==> src/rtl/bin_th_ctrl.sv <==
// Frame-adaptive binarizer threshold: accumulates per-frame pixel sum/count, serially divides
// at end of frame, and loads the mean (+ offset, saturated) or a manual value. Optional macro BIN_TH_IIR_EN.
module bin_th_ctrl #(
    parameter int                 CNT_W   = 20,
    parameter logic        [7:0]  TH_INIT = 8'd100,
    parameter logic signed [8:0]  TH_OFS  = 9'sd0
) (
    input  logic       clk,
    input  logic       rst_n,
    input  logic       din_sop,
    input  logic       din_eop,
    input  logic       din_vld,
    input  logic [7:0] din,
    input  logic       cfg_auto,
    input  logic [7:0] cfg_th,
    output logic [7:0] th_out,
    output logic       th_upd,
    output logic       busy,
    output logic       seq_err
);

    typedef enum logic [1:0] {IDLE, ACCUM, DIV, LOAD} state_t;

    state_t             state;
    logic [CNT_W+7:0]   sum;
    logic [CNT_W-1:0]   cnt;
    logic [2:0]         bit_idx;
    logic [7:0]         quo;

    logic [CNT_W+7:0]   div_sub;
    logic               div_ge;
    logic [9:0]         ofs_sum;
    logic [7:0]         sat_th;
    logic [7:0]         auto_th;
    logic               frame_start;

    // During DIV, sum doubles as the running remainder of the restoring divider.
    assign div_sub     = {8'd0, cnt} << bit_idx;
    assign div_ge      = (sum >= div_sub);
    assign frame_start = din_vld & din_sop;

    // Mean is at most 255, so a 10-bit two's-complement sum covers -256..511.
    assign ofs_sum = {2'b00, quo} + {TH_OFS[8], TH_OFS};
    assign sat_th  = ofs_sum[9] ? 8'd0 : (ofs_sum[8] ? 8'd255 : ofs_sum[7:0]);

`ifdef BIN_TH_IIR_EN
    logic [9:0] iir_sum;
    assign iir_sum = {2'b00, th_out} + {1'b0, th_out, 1'b0} + {2'b00, sat_th};
    assign auto_th = iir_sum[9:2];
`else
    assign auto_th = sat_th;
`endif

    // A sop&eop on the same beat is a one-pixel frame and goes straight to the divider.
    always_ff @(posedge clk or negedge rst_n) begin
        if (!rst_n) begin
            state   <= IDLE;
            sum     <= '0;
            cnt     <= '0;
            bit_idx <= '0;
            quo     <= '0;
            th_out  <= TH_INIT;
            th_upd  <= 1'b0;
            busy    <= 1'b0;
            seq_err <= 1'b0;
        end else begin
            th_upd  <= 1'b0;
            seq_err <= 1'b0;
            case (state)
                IDLE: begin
                    if (frame_start) begin
                        sum     <= {{CNT_W{1'b0}}, din};
                        cnt     <= CNT_W'(1);
                        bit_idx <= 3'd7;
                        state   <= din_eop ? DIV : ACCUM;
                        busy    <= 1'b1;
                    end
                end
                ACCUM: begin
                    if (frame_start) begin
                        seq_err <= 1'b1;
                        sum     <= {{CNT_W{1'b0}}, din};
                        cnt     <= CNT_W'(1);
                        bit_idx <= 3'd7;
                        state   <= din_eop ? DIV : ACCUM;
                    end else if (din_vld) begin
                        sum     <= sum + {{CNT_W{1'b0}}, din};
                        cnt     <= cnt + CNT_W'(1);
                        bit_idx <= 3'd7;
                        if (din_eop) begin
                            state <= DIV;
                        end
                    end
                end
                DIV: begin
                    if (frame_start) begin
                        seq_err <= 1'b1;
                        sum     <= {{CNT_W{1'b0}}, din};
                        cnt     <= CNT_W'(1);
                        bit_idx <= 3'd7;
                        state   <= din_eop ? DIV : ACCUM;
                    end else begin
                        if (div_ge) begin
                            sum <= sum - div_sub;
                        end
                        quo[bit_idx] <= div_ge;
                        if (bit_idx == 3'd0) begin
                            state <= LOAD;
                            busy  <= 1'b0;
                        end else begin
                            bit_idx <= bit_idx - 3'd1;
                        end
                    end
                end
                LOAD: begin
                    th_out <= cfg_auto ? auto_th : cfg_th;
                    th_upd <= 1'b1;
                    // A too-early sop is still captured rather than silently dropped.
                    if (frame_start) begin
                        sum     <= {{CNT_W{1'b0}}, din};
                        cnt     <= CNT_W'(1);
                        bit_idx <= 3'd7;
                        state   <= din_eop ? DIV : ACCUM;
                        busy    <= 1'b1;
                    end else begin
                        state <= IDLE;
                    end
                end
                default: begin
                    state <= IDLE;
                    busy  <= 1'b0;
                end
            endcase
        end
    end

endmodule

==> config.mk <==
export PLATFORM = ihp-sg13g2
export DESIGN_NAME = bin_th_ctrl
export DESIGN_NICKNAME = d
export VERILOG_FILES = /design/src/rtl/bin_th_ctrl.sv
export SDC_FILE = /design/constraint.sdc
export NUM_CORES = 1
export LEC_CHECK = 0
export BUFFER_PORTS_ARGS = -buffer_cell sg13g2_buf_2
export CAP_MARGIN = 20
export CORE_MARGIN = 22
export CORE_UTILIZATION = 50
export DETAILED_ROUTE_END_ITERATION = 7
export GPL_TIMING_DRIVEN = 0
export PLACE_DENSITY = 0.67
export SLEW_MARGIN = 20
export SYNTH_ARGS = -nofsm -noshare
export SYNTH_HDL_FRONTEND = slang
export SYNTH_SLANG_ARGS = --single-unit
==> constraint.sdc <==
create_clock -name clk -period 5.5 [get_ports clk]
set_input_delay 0.55 -clock clk [delete_from_list [all_inputs] [get_ports clk]]
set_output_delay 0.55 -clock clk [all_outputs]
set_load 0.01 [all_outputs]
==> flow_metrics.env, run 1 <==
export IMPL_finalCriticalPeriod_ps=3950
export IMPL_clkTransAtPathRegs_ps=30
export IMPL_avgSynthCellArea_um2=13.5
export IMPL_min_delay_path_class="reg2reg"
export IMPL_gp_congestion=0.459
export IMPL_fill_cells=1353
export IMPL_critPathTopFamily="buffers and inverters"
export IMPL_avgRoutedWirePerCell_um=27.7
export IMPL_cts_tree="built"
export IMPL_fin_util=0.563
export IMPL_grt_usage=0.0938
export IMPL_core_um2=24100
export IMPL_finalSetupTns_ps=0
export IMPL_rsz0062_at_grt="no"
export IMPL_hold_slack_ps=287
export IMPL_cp_cell_sequence="buf_16, buf_1, buf_16, buf_1, mux4_1, a22oi_1, buf_2, or2_1, nand3_1, o21ai_1, nand4_1, nand4_1, o21ai_1, buf_4, a22oi_1, or4_1, and4_1, buf_8, buf_16, buf_1, a21oi_1, a21o_1"
export IMPL_grt_remaining_overflow=0
export IMPL_hold_violations=0
export IMPL_criticalPathCategory="reg2reg"
export IMPL_htreeDepth=4
export IMPL_hold_buffers=0
export IMPL_routed_wl_um=27800
export IMPL_ys_flop_type="dfrbpq_1"
export IMPL_post_cts_resized=0
export IMPL_synth_nets=921
export IMPL_period_share=0.717
export IMPL_die_w_um=200
export IMPL_drv_fanout=1
export IMPL_dp_final_hpwl_um=21600
export IMPL_worst_path_max_delay_cell="mux4_1"
export IMPL_irDropWorstVdd_v=0.00348
export IMPL_yosysUniqueCellTypes=39
export IMPL_die_area_um2=40000
export IMPL_cts_sinks=72
export IMPL_max_freq_mhz=253
export IMPL_p_total_mw=2.79
export IMPL_violations="max-fanout violations"
export IMPL_rows=41
export IMPL_grt_max_degree=17
export IMPL_yosysTopAreaCell="dfrbpq_1"
export IMPL_syn_cell_area_um2=12200
export IMPL_cts_setup_buffers=0
export IMPL_die_h_um=200
export IMPL_final_cell_area_um2=13600
export IMPL_antenna_found_initial=0
export IMPL_status="complete, but fails checks"
export IMPL_cp_max_fo=8
export IMPL_crit_required_ps=5680
export IMPL_port_buffers=28
export IMPL_grt_pass1_vias=6376
export IMPL_synth_top_area_frac=0.290
export IMPL_worst_pin_slew_ps=382
export IMPL_vias_per_cell=6.69
export IMPL_layout_nets=1019
export IMPL_end_kind="flop"
export IMPL_synthTopCellsByCount="nand2_1 (97), o21ai_1 (96), nor2_1 (76)"
export IMPL_arrival_ps=4130
export IMPL_clock_skew_ps=4.49
export IMPL_clockBufferDepth=2
export IMPL_dpl_cell_area_um2=12800
export IMPL_p_per_area_nw_per_um2=205
export IMPL_synth_seq_cells=72
export IMPL_start_util=0.504
export IMPL_path_buf_inv=9
export IMPL_p_leak_nw=739
export IMPL_synthCells=899
export IMPL_vias=6709
export IMPL_synth_most_common_cell="nand2_1"
export IMPL_cts_buffers=17
export IMPL_first_iter_violations=552
export IMPL_drive_gt1_frac=0.0887
export IMPL_yosys_warnings=1
export IMPL_slew_headroom=0.848
export IMPL_area_growth_pct=11.7
export IMPL_slew_viol_final=0
export IMPL_setup_viol=0
export IMPL_dr_pass1_iters=4
export IMPL_worstSkewPairLatency_ps=300
export IMPL_cts_root_buf="buf_8"
export IMPL_n_tap_cell=0
export IMPL_drv_cap=0
export IMPL_yosysSeqAreaShare=0.290
export IMPL_slowest_delay_ps=340
export IMPL_drc=0
export IMPL_antenna_cells=0
export IMPL_synth_area_leaders="dfrbpq_1 (29%), o21ai_1 (7.2%), nand2_1 (5.8%)"
export IMPL_critPathLaunchType="flop"
export IMPL_io_pins=33
export IMPL_grt_pass1_wl_um=42300
export IMPL_antenna_left=0
==> per-layer routing <==
layer   part of all wire  GRT usage  routed length [um]
Metal5           0.00025          0                   7
Metal3              0.46      0.156               12900
Metal4             0.054    0.00755                1500
Metal2              0.48      0.219               13400
==> registers in the layout, summed over array words and instances (netlist names), 2 cells and up <==
name     count
quo          8
bit_idx      3
th_out       8
sum         28
state        2
cnt         20
==> cells by family after synthesis <==
family | share of synthesized area
AND/OR/NAND/NOR | 0.248
multiplexers | 0.0998
AO/OA/AOI/OAI | 0.196
buffers and inverters | 0.101
XOR/XNOR | 0.0645
flip-flops | 0.290
==> metrics by stage <==
stage / std cells / setup WS [ps]
floorplan: 899 / 2960
global placement: 927 / 2470
detailed placement: 978 / 1620
CTS: 1003 / 1620
global route: 1003 / 1300
finish: 1003 / 1550
==> worst paths after layout <==
check	startpoint	endpoint	slack, ps	cells after the start
worst max-delay path	bit_idx[0]$_DFFE_PN0P_	sum[26]$_DFFE_PN0P_	1550	22
worst min-delay path	th_out[0]$_DFFE_PN0P_	th_out[0]$_DFFE_PN0P_	290	2
min in group asynchronous	rst_n	sum[9]$_DFFE_PN0P_	610	2
worst min register to register	th_out[0]$_DFFE_PN0P_	th_out[0]$_DFFE_PN0P_	290	2
max in group asynchronous	rst_n	quo[1]$_DFFE_PN0P_	4170	5
worst max register to register	bit_idx[0]$_DFFE_PN0P_	sum[26]$_DFFE_PN0P_	1550	22
==> placed cells by master, fill, tap and decap left out, drive strengths merged, types with 11 or more instances in the layout <==
master / Yosys / final
a21o: 21 / 21
a21oi: 69 / 69
a221oi: 19 / 19
a22oi: 31 / 31
and2: 31 / 31
buf: 92 / 188
dfrbpq: 72 / 72
inv: 45 / 53
mux2: 35 / 35
mux4: 15 / 15
nand2: 98 / 98
nand2b: 17 / 17
nand3: 34 / 34
nand4: 13 / 13
nor2: 77 / 77
nor2b: 17 / 17
nor3: 24 / 24
o21ai: 96 / 96
or2: 11 / 11
xnor2: 37 / 37
xor2: 17 / 17
==> worst min-delay path, cell delays in order (launching register included) <==
cell      delay [ps]
dfrbpq_1         180
nand2_1           40
o21ai_1           40
==> area by class of cell <==
class                      count  area [um^2]  area share
buffer                        92          983      0.0725
clock buffer                  17          749      0.0552
clock inverter                 8         43.5     0.00321
inverter                      45          247      0.0182
multi-input combinational    690         7390       0.545
sequential                    72         3530       0.260
timing repair buffer          79          624      0.0460
==> power by group <==
part           total [mW]  switching, mW  internal, mW
combinational        1.22          0.701         0.522
sequential          0.927         0.0407         0.886
clock               0.636          0.196         0.440
(Power assumes the default switching activity.)
==> run 2: changes to the inputs <==
ABC_AREA = 1   (was not set)
PLACE_DENSITY = 0.68   (was 0.67)
clock period = 3.9 ns   (was 5.5 ns; I/O delays follow)
==> flow_metrics.env, run 2 <==
export IMPL_status="complete, but fails checks"
export IMPL_violations="max-fanout violations"
export IMPL_dp_final_hpwl_um=18300
export IMPL_p_per_area_nw_per_um2=405
export IMPL_gp_congestion=0.500
export IMPL_grt_pass1_vias=5736
export IMPL_yosys_warnings=1
export IMPL_fin_cells=1008
export IMPL_cts_tree="built"
export IMPL_start_util=0.517
export IMPL_clock_skew_ps=16.1
export IMPL_rows=37
export IMPL_ys_flop_type="dfrbpq_1"
export IMPL_criticalPathCategory="reg2reg"
export IMPL_grt_pass1_wl_um=36300
export IMPL_crit_end="sum[3]$_DFFE_PN0P_"
export IMPL_grt_usage=0.0875
export IMPL_avgSynthCellArea_um2=11.6
export IMPL_irDropWorstVdd_v=0.0197
export IMPL_hold_violations=0
export IMPL_synthTopCellsByCount="nand2_1 (182), nor2_1 (123), inv_1 (108), o21ai_1 (108)"
export IMPL_layout_nets=1024
export IMPL_drive_gt1_frac=0.106
export IMPL_finalCriticalPeriod_ps=3590
export IMPL_setup_viol=0
export IMPL_cp_max_fo=8
export IMPL_n_tap_cell=0
export IMPL_period_share=0.920
export IMPL_worst_path_max_delay_cell="dfrbpq_1"
export IMPL_cts_buffers=17
export IMPL_routed_wl_um=23400
export IMPL_yosysSeqAreaShare=0.339
export IMPL_die_w_um=188
export IMPL_yosysTopAreaCell="dfrbpq_1"
export IMPL_slew_headroom=0.841
export IMPL_vias=6252
export IMPL_end_kind="flop"
export IMPL_r2r_end="sum[3]$_DFFE_PN0P_"
export IMPL_clkTransAtPathRegs_ps=30
export IMPL_cts_root_buf="buf_8"
export IMPL_slew_viol_final=0
export IMPL_io_pins=33
export IMPL_syn_cell_area_um2=10400
export IMPL_critPathLaunchType="flop"
export IMPL_die_area_um2=35400
export IMPL_htreeDepth=4
export IMPL_top_register="sum"
export IMPL_max_freq_mhz=279
export IMPL_final_cell_mix="nand2_1 (180), nor2_1 (123), inv_1 (116)"
export IMPL_critPathTopFamily="simple AND/OR/NAND/NOR gates"
export IMPL_dr_pass1_iters=5
export IMPL_fin_util=0.591
export IMPL_r2r_worst_path_cells=35
export IMPL_synth_nets=922
export IMPL_p_total_mw=4.81
export IMPL_largest_registers="sum x28, cnt x20"
export IMPL_synth_top_area_frac=0.339
export IMPL_avgRoutedWirePerCell_um=23.2
export IMPL_p_leak_nw=574
export IMPL_area_growth_pct=14.4
export IMPL_port_buffers=31
export IMPL_arrival_ps=3750
export IMPL_first_iter_violations=433
export IMPL_antenna_left=0
export IMPL_crit_required_ps=4060
export IMPL_synth_area_leaders="dfrbpq_1 (34%), nand2_1 (13%), o21ai_1 (9.4%)"
export IMPL_layout_commonest_cell="nand2_1"
export IMPL_yosysUniqueCellTypes=32
export IMPL_drc=0
export IMPL_cts_sinks=72
export IMPL_cp_common_cell="nand2_2"
export IMPL_antenna_found_initial=0
export IMPL_placed_cells=971
export IMPL_path_buf_inv=9
export IMPL_synthCells=900
export IMPL_core_um2=20100
export IMPL_largest_register_ffs=28
export IMPL_min_delay_path_class="reg2reg"
export IMPL_slowest_delay_ps=190
export IMPL_worst_pin_slew_ps=398
export IMPL_r2r_slack_ps=310
export IMPL_grt_max_degree=17
export IMPL_drv_fanout=1
export IMPL_worstSkewPairLatency_ps=300
export IMPL_die_h_um=188
export IMPL_worstSetupPathDepth=35
export IMPL_hold_buffers=0
export IMPL_vias_per_cell=6.20
export IMPL_synth_most_common_cell="nand2_1"
export IMPL_clockBufferDepth=2
export IMPL_antenna_cells=0
export IMPL_hold_slack_ps=302
export IMPL_synth_seq_cells=72
export IMPL_grt_remaining_overflow=0
export IMPL_crit_start="bit_idx[0]$_DFFE_PN0P_"
export IMPL_drv_cap=0
export IMPL_worstReg2RegStart="bit_idx[0]$_DFFE_PN0P_"
-- run 2: area by class of cell --
| type | instances | area, um^2 |
|---|---|---|
| flip-flops and latches | 72 | 3530 |
| inverters | 113 | 639 |
| clock buffers | 17 | 749 |
| clock inverters | 8 | 43.5 |
| fillers | 1146 | 8240 |
| multi-input cells | 684 | 5890 |
| repair buffers | 83 | 691 |
| plain buffers | 31 | 359 |
-- run 2: per-stage QoR --
step	setup slack (ps)	TNS [ps]	area, um^2
after global placement	590	0	10700
after global routing	-20.3	-48.7	11900
after CTS	26.3	0	11800
after floorplan	1110	0	10400
after detailed placement	-113	-1230	11000
final	311	0	11900
-- run 2: how the worst min path moves through the flow --
stage	startpoint	endpoint	cells after the start
2_1_floorplan	sum[9]$_DFFE_PN0P_	sum[9]$_DFFE_PN0P_	2
3_3_place_gp	sum[9]$_DFFE_PN0P_	sum[9]$_DFFE_PN0P_	2
3_5_place_dp	sum[9]$_DFFE_PN0P_	sum[9]$_DFFE_PN0P_	2
4_1_cts	cfg_th[4]	th_out[4]$_DFFE_PN0P_	3
5_1_grt	cfg_th[1]	th_out[1]$_DFFE_PN0P_	3
6_report	quo[6]$_DFFE_PN0P_	quo[6]$_DFFE_PN0P_	2
-- run 2: kinds of logic (layout without fill, tap and decap cells) --
family | Yosys count | after routing | share of synthesized area
buffers and inverters | 144 | 252 | 0.0959
and+or+nand+nor | 476 | 476 | 0.371
xor gates and xnor gates | 7 | 7 | 0.00976
muxes | 5 | 5 | 0.00872
DFF | 72 | 72 | 0.339
AOI/OAI and AO/OA | 196 | 196 | 0.176
-- run 2: layer usage --
layer,global-route usage,wire [um],vias up
Metal5,0,0,-
Metal4,0,1200,0
Metal3,0.138,10100,239
Metal2,0.222,12000,2834
Metal1,-,-,3179
-- run 2: tightest hold or removal path, cell delays in order, from the launching register on --
cell      delay [ps]
dfrbpq_1         170
inv_1             40
o21ai_1           60
-- run 2: where the power goes --
group          switching, mW  total, mW  internal (mW)
logic                   1.55       2.45          0.901
clock network          0.284      0.904          0.620
registers             0.0887       1.46           1.37
total                   1.92       4.81           2.89
-- run 2: repair_timing --
action | in CTS | in global routing
setup buffers | 1 | 11
pin swaps | 1 | 2
resized for setup | 3 | 9
setup endpoints to repair | 16 | 25
cloned | 0 | 0
